**config.mk**
```make
export PLATFORM = ihp-sg13g2
export DESIGN_NAME = eng_share_sched
export DESIGN_NICKNAME = d
export VERILOG_FILES = /design/src/rtl/eng_sched_pkg.sv /design/src/rtl/rr_pick.sv /design/src/rtl/eng_share_sched.sv
export SDC_FILE = /design/constraint.sdc
export NUM_CORES = 1
export LEC_CHECK = 0
export ABC_AREA = 1
export BUFFER_PORTS_ARGS = -buffer_cell sg13g2_buf_2
export CAP_MARGIN = 15
export CORE_MARGIN = 20
export CORE_UTILIZATION = 49
export CTS_BUF_LIST = sg13g2_buf_2 sg13g2_buf_4 sg13g2_buf_8
export DETAILED_ROUTE_END_ITERATION = 10
export PLACE_DENSITY = 0.81
export SKIP_LAST_GASP = 1
export SYNTH_ARGS = -nofsm -noshare
export SYNTH_HDL_FRONTEND = slang
export SYNTH_SLANG_ARGS = --single-unit
```
**constraint.sdc**
```tcl
create_clock -name clk -period 1.4 [get_ports clk]
set_clock_uncertainty 0.15 [all_clocks]
set_input_delay 0.14 -clock clk [delete_from_list [all_inputs] [get_ports clk]]
set_output_delay 0.14 -clock clk [all_outputs]
set_load 0.01 [all_outputs]
```
**src/rtl/eng_sched_pkg.sv**
```systemverilog
// rtl/eng_sched_pkg.sv - FSM state type and default widths for the engine share scheduler
package eng_sched_pkg;

    typedef enum logic [2:0] {
        IDLE,
        LOAD,
        START,
        WAIT,
        RESP
    } state_t;

    localparam int DEF_N       = 4;
    localparam int DEF_DW      = 8;
    localparam int DEF_RW      = 16;
    localparam int DEF_TIMEOUT = 255;

endpackage

```
**src/rtl/rr_pick.sv**
```systemverilog
// rtl/rr_pick.sv - round-robin pick: first requester above ptr, wrapping modulo N
module rr_pick #(
    parameter int N = 4
) (
    input  logic [N-1:0]         req,
    input  logic [$clog2(N)-1:0] ptr,
    output logic [N-1:0]         gnt_oh,
    output logic [$clog2(N)-1:0] gnt_idx,
    output logic                 valid
);

    localparam int IW = $clog2(N);

    logic [IW-1:0] idx;

    // Scan from the farthest candidate down so the nearest one above ptr wins.
    always_comb begin
        gnt_oh  = '0;
        gnt_idx = '0;
        valid   = 1'b0;
        idx     = '0;
        for (int k = N; k >= 1; k--) begin
            idx = IW'((int'(ptr) + k) % N);
            if (req[idx]) begin
                gnt_oh      = '0;
                gnt_oh[idx] = 1'b1;
                gnt_idx     = idx;
                valid       = 1'b1;
            end
        end
    end

endmodule

```
**src/rtl/eng_share_sched.sv**
```systemverilog
// rtl/eng_share_sched.sv - shares one ld/start/done compute engine among N requesters, round-robin
module eng_share_sched
    import eng_sched_pkg::*;
#(
    parameter int N       = DEF_N,
    parameter int DW      = DEF_DW,
    parameter int RW      = DEF_RW,
    parameter int TIMEOUT = DEF_TIMEOUT
) (
    input  logic            clk,
    input  logic            rst,
    input  logic [N-1:0]    req,
    input  logic [N*DW-1:0] opnd,
    output logic [N-1:0]    ack,
    output logic [RW-1:0]   result,
    output logic            timeout_err,
    output logic            busy,
    output logic            eng_ld,
    output logic [DW-1:0]   eng_opnd,
    output logic            eng_start,
    input  logic            eng_done,
    input  logic [RW-1:0]   eng_result
);

    localparam int IW = $clog2(N);
    localparam int CW = $clog2(TIMEOUT + 1);

    state_t        state;
    logic [IW-1:0] gnt;
    logic [N-1:0]  gnt_oh;
    logic [IW-1:0] ptr;
    logic [CW-1:0] cnt;

    logic [N-1:0]  pick_oh;
    logic [IW-1:0] pick_idx;
    logic          pick_valid;

    rr_pick #(.N(N)) u_pick (
        .req     (req),
        .ptr     (ptr),
        .gnt_oh  (pick_oh),
        .gnt_idx (pick_idx),
        .valid   (pick_valid)
    );

    // timeout_err doubles as the abort flag: it is only ever set on the WAIT->RESP edge.
    always_ff @(posedge clk or posedge rst) begin
        if (rst) begin
            state       <= IDLE;
            gnt         <= '0;
            gnt_oh      <= '0;
            ptr         <= IW'(N - 1);
            cnt         <= '0;
            result      <= '0;
            eng_opnd    <= '0;
            ack         <= '0;
            timeout_err <= 1'b0;
            busy        <= 1'b0;
            eng_ld      <= 1'b0;
            eng_start   <= 1'b0;
        end else begin
            eng_ld      <= 1'b0;
            eng_start   <= 1'b0;
            ack         <= '0;
            timeout_err <= 1'b0;
            case (state)
                IDLE: begin
                    if (pick_valid) begin
                        gnt      <= pick_idx;
                        gnt_oh   <= pick_oh;
                        eng_opnd <= opnd[pick_idx*DW +: DW];
                        eng_ld   <= 1'b1;
                        busy     <= 1'b1;
                        state    <= LOAD;
                    end
                end
                LOAD: begin
                    eng_start <= 1'b1;
                    state     <= START;
                end
                START: begin
                    cnt   <= '0;
                    state <= WAIT;
                end
                WAIT: begin
                    if (eng_done) begin
                        result <= eng_result;
                        ack    <= gnt_oh;
                        state  <= RESP;
                    end else if (cnt == CW'(TIMEOUT - 1)) begin
                        result      <= '0;
                        ack         <= gnt_oh;
                        timeout_err <= 1'b1;
                        state       <= RESP;
                    end else begin
                        cnt <= cnt + 1'b1;
                    end
                end
                RESP: begin
                    ptr   <= gnt;
                    busy  <= 1'b0;
                    state <= IDLE;
                end
                default: begin
                    busy  <= 1'b0;
                    state <= IDLE;
                end
            endcase
        end
    end

endmodule

```
==> results of run 1 <==
-- report_power, final --
group / switching (uW) / total, uW / internal [uW]
Sequential: 230 / 3000 / 2770
Combinational: 2050 / 3970 / 1910
Clock: 335 / 584 / 249
Total: 2620 / 7550 / 4930
-- kinds of logic (layout without fill, tap and decap cells) --
kind of cell / Yosys count / count (layout) / synth area share
AOI/OAI and AO/OA: 43 / 43 / 0.0773
xor gates and xnor gates: 3 / 3 / 0.00840
buffers and inverters: 75 / 274 / 0.0994
DFF: 51 / 51 / 0.482
muxes: 1 / 1 / 0.00350
and+or+nand+nor: 197 / 197 / 0.329
-- sequential cells by signal (all words and copies together), names as in the netlist --
register	cells
busy	1
timeout_err	1
eng_start	1
gnt_oh	4
result	16
eng_opnd	8
ack	4
gnt	2
state	3
cnt	8
eng_ld	1
ptr	2
-- layout by cell type, fill, tap and decap left out, types with 2 or more instances in the layout --
| cell | instances |
|---|---|
| sg13g2_nor3_1 | 4 |
| sg13g2_buf_8 | 13 |
| sg13g2_dlygate4sd3_1 | 20 |
| sg13g2_nand2b_2 | 9 |
| sg13g2_buf_1 | 62 |
| sg13g2_a22oi_1 | 2 |
| sg13g2_xnor2_1 | 2 |
| sg13g2_and3_1 | 2 |
| sg13g2_inv_1 | 58 |
| sg13g2_a21oi_1 | 14 |
| sg13g2_nor3_2 | 4 |
| sg13g2_buf_4 | 12 |
| sg13g2_inv_2 | 5 |
| sg13g2_nor2_1 | 15 |
| sg13g2_buf_2 | 100 |
| sg13g2_nand2_2 | 24 |
| sg13g2_o21ai_1 | 23 |
| sg13g2_nand3_1 | 58 |
| sg13g2_nor2_2 | 5 |
| sg13g2_nand2_1 | 59 |
| sg13g2_inv_4 | 2 |
| sg13g2_dfrbpq_1 | 49 |
| sg13g2_dfrbpq_2 | 2 |
| sg13g2_a21o_1 | 2 |
| sg13g2_a21oi_2 | 2 |
| sg13g2_nand2b_1 | 11 |
-- what timing repair did --
item / 4_1_cts / 5_1_grt
pin swaps: 15 / 17
hold buffers: 19 / 1
hold endpoints to repair: 17 / 1
setup buffers: 11 / 21
setup endpoints to repair: 18 / 39
gates resized for setup: 15 / 44
-- metal layers --
metal	global-route usage	vias to the layer above	wire length [um]
Metal5	0	-	0
Metal4	0.00325	0	1020
Metal3	0.117	146	5200
Metal2	0.236	1526	7490
Metal1	-	1610	-
-- worst min path at each step --
stage                       end  slack, ns  depth (start not counted)
floorplan             result[0]        0.1                          2
global placement         ack[2]       0.12                          2
detailed placement       ack[0]       0.12                          2
CTS                   gnt_oh[0]      0.001                          3
global route        timeout_err       0.08                          3
finish              timeout_err       0.09                          3
-- through the flow --
step                       util  worst slack [ns]  instances
after floorplan               -           0.00978        370
after global placement    0.636            -0.106        508
after detailed placement  0.636            -0.180        508
after CTS                 0.697            -0.102        551
after global routing      0.736            -0.268        569
final                     0.736            -0.161        569
-- critical path: cells and delay by family, from the launching register on --
family | cells | cell delay (ns)
xor gates and xnor gates | 1 | 0.12
buffers and inverters | 3 | 0.31
DFF | 1 | 0.24
and+or+nand+nor | 11 | 0.62
-- layout make-up --
| type | instances | area [um2] | share of cell area |
|---|---|---|---|
| timing repair buffer | 199 | 2080 | 0.281 |
| clock buffer | 9 | 131 | 0.0177 |
| clock inverter | 5 | 27.2 | 0.00368 |
| sequential | 51 | 2500 | 0.338 |
| inverter | 61 | 365 | 0.0493 |
| multi-input combinational | 244 | 2290 | 0.310 |
==> impl_metrics.py, run 1 <==
metrics = {
    "die": {
        "die-width_um": 143,
        "ioPinCount": 87,
        "placeableCoreArea_um2": 10000,
        "die-height_um": 143,
        "die_area_um2": 20400,
        "floorplan.initialDensity": 0.516,
        "fp-row-count": 26,
        "tap-cell-count": 0,
    },
    "sta": {
        "fanout_violations": 0,
        "finalWorstPathRequiredPeriod_ns": 1.56,
        "maxSlewViolCount": 0,
        "setup_viol": 19,
        "max-slew-margin-rel": 0.910,
        "final_critical_path_setup_slack_ns": -0.161,
        "hold_slack_ns": 0.0855,
        "timing_worst_slew_pin_value_ns": 0.226,
        "final.period_utilization": 1.11,
        "timing.setup.tns_ns": -2.09,
        "fmaxAchievable_mhz": 641,
        "rsz0062_at_grt": "true",
        "final_hold_viol_count": 0,
    },
    "grt": {
        "grt_start_max_net_pins": 9,
        "global_route_usage_sum": 0.0853,
        "first_pass_grt_wire_length_mm": 19.6,
        "vias_in_the_first_global_route": 3068,
        "globalRoute.totalOverflow": 0,
        "initial_antenna_violation_count": 0,
    },
    "clock_tree": {
        "clock_sinks": 51,
        "max_root_sink_buffers": 2,
        "clock_tree.htree_level_count": 3,
        "clkSlewWorstSetupHoldPaths_ns": 0.05,
        "tritoncts": "done",
        "cts_root_buf": "sg13g2_buf_4",
        "cts_made_buffers": 9,
        "worstSkewPairLatency_ns": 0.23,
    },
    "critical_path": {
        "critPathMostFrequentCell": "sg13g2_nand2_2",
        "regToRegEndpoint": "eng_opnd[7]",
        "slowest_delay_ns": 0.24,
        "regToRegStartpoint": "ptr[0]",
        "crit_slowest_cell": "sg13g2_dfrbpq_2",
        "end_kind": "register",
        "crit_type": "reg -> reg",
        "critical_path.startpoint": "ptr[0]",
        "req_time_crit_path_ns": 1.36,
        "ff2ff_path_depth": 15,
        "critical_path.endpoint": "eng_opnd[7]",
        "timing.critical_path.fanout_max": 6,
        "ff2ff_setup_slack_ns": -0.16,
        "worst_ep_arrival_time_ns": 1.52,
        "cp_cell_instances": "xnor2_1, buf_2, buf_2, nand2_2, nand2_2, nand2_2, nand2_2, nand2_2, nand2_2, buf_8, nand2b_2, nand3_1, nand2_1, nand2_1, nand2_1",
        "startpoint_type_of_the_worst_setup_path": "register",
    },
    "place": {
        "routabilityCongestion": 0.590,
        "place_area_um2": 6390,
        "detailed_place_hpwl_mm": 9.11,
        "numPortBuffers": 86,
    },
    "yosys": {
        "synth.lib_cells_used.distinct": 30,
        "synth.top_cells.by_count": "75 x sg13g2_nand2_1, 58 x sg13g2_nand3_1, 57 x sg13g2_inv_1, 51 x sg13g2_dfrbpq_1, 23 x sg13g2_o21ai_1",
        "synth_area_per_cell_um2": 14.0,
        "synth.ff_latch_count": 51,
        "synth_ff_type": "sg13g2_dfrbpq_1",
        "yosysWarningCount": 1,
        "synthesis.area_um2": 5180,
        "synthesis.instances": 370,
        "post-synth-top-area-cell": "sg13g2_dfrbpq_1",
        "post-synth-top-area-fraction": 0.482,
        "yosys.cell_count.top_type": "sg13g2_nand2_1",
        "synth_area_leaders": "sg13g2_dfrbpq_1 48%, sg13g2_nand2_1 11%, sg13g2_nand3_1 10%",
        "mappedNetlistNets": 425,
        "seq_area_frac_synth": 0.482,
    },
    "routing": {
        "post_drt_via_cell_ratio": 5.77,
        "drt-initial-drc-count": 255,
        "antenna_left": 0,
        "post_drt_wl_per_cell_um": 24.1,
        "drt_pre_antenna_iters": 4,
        "route.detailed.drc": 0,
        "detailroute.via_count": 3282,
        "detail_route.wirelength_mm": 13.7,
    },
    "finish": {
        "design_area_um2": 7390,
        "areaGrowthSynthToFinish_pct": 42.6,
        "num_antenna_cells": 0,
        "drive_gt1_frac": 0.320,
        "nets": 621,
        "fill_cell_instance_count_of_the_final_layout": 410,
    },
    "pwr": {
        "overall_power_uw": 7550,
        "pwr_density_cell_nw_per_um2": 1020,
        "vdd.ir_drop.worst_v": 0.0161,
        "p_leak_uw": 0.233,
    },
    "outcome": {
        "run_status": "finished with violations",
        "failing_checks": "setup timing",
    },
    "run": {
        "drv.max_cap_violation_count": 0,
    },
    "worst_hold_path": {
        "min-delay-path-class": "in -> reg",
        "hold_path.startpoint": "eng_done",
    },
}
Power figures use the tool's default switching activity.
==> run 2: changes to the inputs <==
--- a/config.mk
+++ b/config.mk
@@ -12,8 +12,9 @@
 export CORE_UTILIZATION = 49
 export CTS_BUF_LIST = sg13g2_buf_2 sg13g2_buf_4 sg13g2_buf_8
 export DETAILED_ROUTE_END_ITERATION = 10
-export PLACE_DENSITY = 0.81
+export PLACE_DENSITY = 0.8
 export SKIP_LAST_GASP = 1
 export SYNTH_ARGS = -nofsm -noshare
 export SYNTH_HDL_FRONTEND = slang
+export SYNTH_HIERARCHICAL = 1
 export SYNTH_SLANG_ARGS = --single-unit
==> run 2 against run 1 <==
  * The flow still finishes with violations (setup timing)
  * First-iteration DRC count is 8.2% lower
  * Critical path depth is 2 lower
  * Non-clock buffer count fell by 14
  * Clock power down 3%
  * Power shrank 16%
  * Combinational power down 27%
  * Count of clock-buffer cells in the layout unchanged
  * Final cell count decreased by 7.0%
  * Via count is 14% lower
==> impl_metrics.py, run 2 <==
metrics = {
    "routing": {
        "detailroute.via_count": 2823,
        "drt-initial-drc-count": 234,
        "route.detailed.drc": 0,
        "detail_route.wirelength_mm": 11.4,
        "dr_wl_metal3_mm": 4.71,
        "metal2_length_mm": 6.30,
        "post_drt_wl_per_cell_um": 21.5,
        "antenna_left": 0,
        "metal4_wirelength_um": 357,
        "post_drt_via_cell_ratio": 5.34,
        "drt_pre_antenna_iters": 4,
    },
    "yosys": {
        "post-synth-top-area-cell": "sg13g2_dfrbpq_1",
        "synth.top_cells.by_count": "99 x sg13g2_nand2_1, 56 x sg13g2_o21ai_1, 51 x sg13g2_dfrbpq_1, 32 x sg13g2_inv_1, 20 x sg13g2_nor2_1",
        "post-synth-top-area-fraction": 0.501,
        "synthesis.area_um2": 4990,
        "seq_area_frac_synth": 0.501,
        "synth.ff_latch_count": 51,
        "synth.lib_cells_used.distinct": 24,
        "mappedNetlistNets": 399,
        "synth_area_leaders": "sg13g2_dfrbpq_1 50%, sg13g2_nand2_1 14%, sg13g2_o21ai_1 10%",
        "synth_ff_type": "sg13g2_dfrbpq_1",
        "synth_area_per_cell_um2": 14.5,
        "yosysWarningCount": 4,
        "synthesis.instances": 344,
        "yosys.cell_count.top_type": "sg13g2_nand2_1",
    },
    "critical_path": {
        "cp_cell_instances": "inv_8, inv_8, buf_2, nand3_1, nand2_2, nor2_2, o21ai_1, o21ai_1, buf_2, nand2b_1, o21ai_1, o21ai_1, mux2_1",
        "worst_ep_arrival_time_ns": 1.60,
        "end_kind": "register",
        "crit_type": "reg -> reg",
        "critPathMostFrequentCell": "sg13g2_o21ai_1",
        "startpoint_type_of_the_worst_setup_path": "register",
        "crit_slowest_cell": "sg13g2_dfrbpq_2",
        "req_time_crit_path_ns": 1.37,
        "timing.critical_path.fanout_max": 8,
        "slowest_delay_ns": 0.22,
    },
    "place": {
        "detailed_place_hpwl_mm": 8.52,
        "dp_worst_setup_slack_ns": -0.220,
        "routabilityCongestion": 0.574,
        "place_area_um2": 6220,
        "placed_cells": 492,
        "numPortBuffers": 86,
    },
    "die": {
        "floorplan.initialDensity": 0.526,
        "ioPinCount": 87,
        "tap-cell-count": 0,
        "placeableCoreArea_um2": 9480,
        "die_area_um2": 19800,
        "fp-row-count": 25,
        "die-width_um": 141,
        "die-height_um": 141,
    },
    "finish": {
        "reg_top3": "result: 16 flops, cnt: 8 flops, eng_opnd: 8 flops",
        "final_cell_mix": "97 x sg13g2_buf_2, 84 x sg13g2_nand2_1, 64 x sg13g2_buf_1",
        "num_antenna_cells": 0,
        "number_of_flip_flops_under_the_largest_register_name": 16,
        "fin_cells": 529,
        "drive_gt1_frac": 0.285,
        "design_area_um2": 6840,
        "areaGrowthSynthToFinish_pct": 37.2,
        "max_flop_register": "result",
        "nets": 581,
        "mostFrequentLayoutCell": "sg13g2_buf_2",
    },
    "sta": {
        "rsz0062_at_grt": "true",
        "fmaxAchievable_mhz": 613,
        "final.period_utilization": 1.17,
        "finalWorstPathRequiredPeriod_ns": 1.63,
        "final_hold_viol_count": 0,
        "fanout_violations": 0,
        "maxSlewViolCount": 0,
        "final_critical_path_setup_slack_ns": -0.232,
        "setup_viol": 10,
        "timing_worst_slew_pin_value_ns": 0.208,
        "timing.setup.tns_ns": -1.76,
        "max-slew-margin-rel": 0.917,
    },
    "grt": {
        "grt_start_max_net_pins": 9,
        "globalRoute.totalOverflow": 0,
        "initial_antenna_violation_count": 0,
        "global_route_usage_sum": 0.0807,
        "first_pass_grt_wire_length_mm": 17.9,
        "vias_in_the_first_global_route": 2848,
    },
    "outcome": {
        "run_status": "finished with violations",
        "failing_checks": "setup timing",
    },
    "pwr": {
        "p_leak_uw": 0.214,
        "overall_power_uw": 6380,
        "vdd.ir_drop.worst_v": 0.0101,
        "pwr_density_cell_nw_per_um2": 932,
    },
    "clock_tree": {
        "max_root_sink_buffers": 2,
        "clock_tree.htree_level_count": 3,
        "worstSkewPairLatency_ns": 0.24,
        "clkSlewWorstSetupHoldPaths_ns": 0.05,
        "clock_sinks": 51,
        "cts_made_buffers": 9,
        "tritoncts": "done",
        "cts_root_buf": "sg13g2_buf_4",
    },
    "run": {
        "drv.max_cap_violation_count": 0,
    },
    "worst_hold_path": {
        "min-delay-path-class": "in -> reg",
    },
}
## run 2: cell types whose count changed after synthesis, moves of 3 or more
cell and change:
sg13g2_nand3_1 -45, sg13g2_o21ai_1 +33, sg13g2_inv_1 -25, sg13g2_nand2_1 +24
sg13g2_nand2b_2 -9, sg13g2_mux2_1 +8, sg13g2_nand2b_1 -4, sg13g2_buf_1 +3
sg13g2_buf_2 -3, sg13g2_nand2_2 -3, sg13g2_nor3_1 -3
## run 2: kinds of logic after synthesis
| group | after synthesis | share of synthesized area |
|---|---|---|
| buf+inv | 50 | 0.0717 |
| xor+xnor | 3 | 0.00873 |
| flops | 51 | 0.501 |
| compound gates | 72 | 0.132 |
| simple gates | 159 | 0.254 |
| mux | 9 | 0.0328 |
## run 2: layer usage
metal   part of all wire  up-vias  GRT usage
Metal4             0.031        0          0
Metal5                 0        -          0
Metal1                 -     1508          -
Metal2              0.55     1251      0.214
Metal3              0.41       64      0.120
## run 2: cell type report
| type | count | area (um2) |
|---|---|---|
| inverter | 36 | 232 |
| clock inverter | 5 | 27.2 |
| sequential | 51 | 2500 |
| clock buffer | 9 | 131 |
| timing repair buffer | 185 | 1750 |
| fill | 450 | 2640 |
| multi-input combinational | 243 | 2200 |
## run 2: final timing paths
check | from | to | slack [ns] | cells past startpoint
min in group asynchronous | rst | result[8] | 0.06 | 2
max reg2reg | ptr[0] | eng_opnd[1] | -0.23 | 13
min | opnd[24] | eng_opnd[0] | 0.04 | 4
max | ptr[0] | eng_opnd[1] | -0.23 | 13
max in group asynchronous | rst | result[14] | 0.66 | 4
min reg2reg | gnt_oh[0] | ack[0] | 0.13 | 2
## run 2: metrics by stage
stage | util | hold WS, ns
finish | 0.722 | 0.0361
global route | 0.722 | 0.0290
CTS | 0.718 | 0.0227
detailed placement | 0.656 | 0.126
global placement | 0.656 | 0.118
floorplan | - | 0.0989
## run 2: report_power, final
group          total [uW]  internal, uW  switching [uW]
Combinational        2880          1320            1550
Clock                 569           248             321
Sequential           2930          2730             200
## run 2: critical path, delay by kind of cell (launching register included)
kind,cells,cell delay (ns)
compound gates,4,0.41
buf+inv,4,0.32
flops,1,0.22
mux,1,0.12
simple gates,4,0.29
## run 2: repair_timing
item | CTS | global route
endpoints found under the hold margin | 17 | 0
hold buffers | 17 | 0
cloned | 0 | 0
setup endpoints to repair | 15 | 15
pin swaps | 9 | 5
resized for setup | 23 | 12
setup buffers | 8 | 2
==> run 3: changes to the inputs <==
--- a/config.mk
+++ b/config.mk
@@ -9,10 +9,11 @@
 export BUFFER_PORTS_ARGS = -buffer_cell sg13g2_buf_2
 export CAP_MARGIN = 15
 export CORE_MARGIN = 20
-export CORE_UTILIZATION = 49
+export CORE_UTILIZATION = 58
 export CTS_BUF_LIST = sg13g2_buf_2 sg13g2_buf_4 sg13g2_buf_8
+export CTS_CLUSTER_SIZE = 5
 export DETAILED_ROUTE_END_ITERATION = 10
-export PLACE_DENSITY = 0.8
+export PLACE_DENSITY = 0.89
 export SKIP_LAST_GASP = 1
 export SYNTH_ARGS = -nofsm -noshare
 export SYNTH_HDL_FRONTEND = slang
==> constraint.sdc (replaced) <==
create_clock -name clk -period 1.95 [get_ports clk]
set_clock_uncertainty 0.15 [all_clocks]
set_input_delay 0.195 -clock clk [delete_from_list [all_inputs] [get_ports clk]]
set_output_delay 0.195 -clock clk [all_outputs]
set_load 0.01 [all_outputs]
==> run 3 against run 2 <==
  * The run now ends clean
  * Power fell by 31%
  * Combinational power fell by 35%
  * Design area fell by 6.8%
  * First-iteration DRC count fell by 41%
  * Largest power group unchanged
  * Die area fell by 11%
  * Critical endpoint is now eng_opnd[2]
  * Hold slack improved by 0.064 ns
  * Final cell count fell by 8.1%
==> impl_metrics.py, run 3 (synthesis gave the netlist of run 2 again) <==
metrics = {
    "critical_path": {
        "crit_type": "reg -> reg",
        "end_kind": "register",
        "timing.critical_path.fanout_max": 7,
        "slowest_delay_ns": 0.20,
        "path_delay_family": "buffers and inverters",
        "worst_ep_arrival_time_ns": 1.84,
        "startpoint_type_of_the_worst_setup_path": "register",
        "critPathMostFrequentCell": "sg13g2_o21ai_1",
        "crit_buf_inv": 5,
        "cp_cell_instances": "inv_2, inv_2, buf_2, nand2_1, nand2_1, nor2_2, nor2_2, o21ai_1, nand2_1, o21ai_1, buf_2, buf_1, nand2b_1, o21ai_1, o21ai_1, mux2_1",
        "crit_slowest_cell": "sg13g2_dfrbpq_1",
        "req_time_crit_path_ns": 1.91,
    },
    "pwr": {
        "pwr-share-clk": 0.092,
        "vdd.ir_drop.worst_v": 0.0122,
        "comb_power_share": 0.429,
        "p_switching_uw": 1470,
        "overall_power_uw": 4390,
        "p_leak_uw": 0.152,
        "pwr_density_cell_nw_per_um2": 689,
        "swShare": 0.334,
        "power_frac_seq": 0.479,
        "internal_power_uw": 2920,
    },
    "finish": {
        "fin_cells": 486,
        "num_antenna_cells": 0,
        "drive_gt1_frac": 0.249,
        "reg_top3": "result: 16 flops, cnt: 8 flops, eng_opnd: 8 flops",
        "mostFrequentLayoutCell": "sg13g2_nand2_1",
        "multiInputGateArea_um2": 2140,
        "number_of_flip_flops_under_the_largest_register_name": 16,
        "nets": 538,
        "register_area_um2": 2500,
        "fill_cell_instance_count_of_the_final_layout": 318,
        "max_flop_register": "result",
        "final_cell_mix": "98 x sg13g2_nand2_1, 90 x sg13g2_buf_2, 56 x sg13g2_o21ai_1",
        "design_area_um2": 6370,
        "areaGrowthSynthToFinish_pct": 27.8,
    },
    "routing": {
        "drt-initial-drc-count": 137,
        "route.detailed.drc": 0,
        "metal2_length_mm": 6.21,
        "drt_pre_antenna_iters": 4,
        "post_drt_wl_per_cell_um": 23.3,
        "routed.top_layer": "Metal5",
        "antenna_left": 0,
        "detail_route.wirelength_mm": 11.3,
        "metal4_wirelength_um": 681,
        "dr_wl_metal3_mm": 4.42,
        "detailroute.via_count": 2776,
        "post_drt_via_cell_ratio": 5.71,
    },
    "grt": {
        "globalRoute.totalOverflow": 0,
        "initial_antenna_violation_count": 0,
        "first_pass_grt_wire_length_mm": 17.1,
        "grt_start_max_net_pins": 9,
        "global_route_usage_sum": 0.0876,
        "vias_in_the_first_global_route": 2626,
    },
    "sta": {
        "timing_worst_slew_pin_value_ns": 0.236,
        "maxSlewViolCount": 0,
        "fmaxAchievable_mhz": 532,
        "hold_slack_ns": 0.0999,
        "final_hold_viol_count": 0,
        "final_critical_path_setup_slack_ns": 0.0720,
        "max-slew-margin-rel": 0.906,
        "finalWorstPathRequiredPeriod_ns": 1.88,
        "final.period_utilization": 0.963,
        "fanout_violations": 0,
        "setup_viol": 0,
    },
    "clock_tree": {
        "cts_made_buffers": 9,
        "clock_sinks": 51,
        "clkSlewWorstSetupHoldPaths_ns": 0.05,
        "worstSkewPairLatency_ns": 0.24,
        "cts_root_buf": "sg13g2_buf_4",
        "tritoncts": "done",
        "clock_tree.htree_level_count": 3,
        "max_root_sink_buffers": 2,
    },
    "die": {
        "die-width_um": 133,
        "ioPinCount": 87,
        "floorplan.initialDensity": 0.622,
        "placeableCoreArea_um2": 8010,
        "tap-cell-count": 0,
        "die_area_um2": 17600,
        "fp-row-count": 23,
        "die-height_um": 133,
    },
    "place": {
        "routabilityCongestion": 0.578,
        "placed_cells": 446,
        "dp_worst_setup_slack_ns": 0.0317,
        "detailed_place_hpwl_mm": 8.25,
        "place_area_um2": 5850,
        "numPortBuffers": 86,
    },
    "run": {
        "drv.max_cap_violation_count": 0,
    },
    "worst_hold_path": {
        "min-delay-path-class": "in -> reg",
    },
    "outcome": {
        "run_status": "finished clean",
    },
}
## run 3: changes by cell type in the layout (fill, tap and decap cells not counted), sizes merged
cell / delta
buf: -43
## run 3: worst paths after layout
| path | cells past startpoint | endpoint | from | slack [ns] |
|---|---|---|---|---|
| setup / recovery | 16 | eng_opnd[2] | ptr[0] | 0.07 |
| hold / removal | 4 | eng_opnd[4] | opnd[28] | 0.1 |
| setup reg to reg | 16 | eng_opnd[2] | ptr[0] | 0.07 |
| hold reg to reg | 1 | ack[3] | gnt_oh[3] | 0.13 |
| max in group asynchronous | 4 | cnt[3] | rst | 1.06 |
| min in group asynchronous | 2 | result[6] | rst | 0.12 |
## run 3: worst register-to-register path: stages, from the launching register on
cell and delay, ns:
sg13g2_dfrbpq_1 0.20, sg13g2_inv_2 0.07, sg13g2_inv_2 0.08, sg13g2_buf_2 0.11
sg13g2_nand2_1 0.04, sg13g2_nand2_1 0.11, sg13g2_nor2_2 0.08, sg13g2_nor2_2 0.06
sg13g2_o21ai_1 0.14, sg13g2_nand2_1 0.08, sg13g2_o21ai_1 0.08, sg13g2_buf_2 0.14
sg13g2_buf_1 0.09, sg13g2_nand2b_1 0.06, sg13g2_o21ai_1 0.05, sg13g2_o21ai_1 0.09
sg13g2_mux2_1 0.14
## run 3: layer usage
metal | track usage | up-vias
Metal1 | - | 1431
Metal2 | 0.239 | 1242
Metal3 | 0.122 | 101
Metal4 | 0.00509 | 2
Metal5 | 0 | -
## run 3: repair_timing
action / CTS / global route
hold buffers: 16 / 1
endpoints found under the setup margin: 0 / 8
setup buffers: 0 / 9
gates resized for setup: 0 / 8
endpoints found under the hold margin: 15 / 1
## run 3: power groups by stage
stage	clock network (uW)	logic, uW	registers (uW)
after CTS	412	1740	2100
after global placement	0	1640	2100
after global routing	446	2080	2130
final	403	1880	2100
after floorplan	0	1110	2140
after detailed placement	0	1720	2110
## run 3: layout make-up
class                   instances  area share
multi-input cells             243       0.335
flip-flops and latches         51       0.392
repair buffers                142       0.215
clock buffers                   9      0.0205
clock inverters                 5     0.00427
inverters                      36      0.0327
## run 3: metrics by stage
stage               TNS, ns  utilization
floorplan                 0            -
global placement          0        0.730
detailed placement        0        0.730
CTS                       0        0.782
global route         -0.296        0.795
finish                    0        0.795
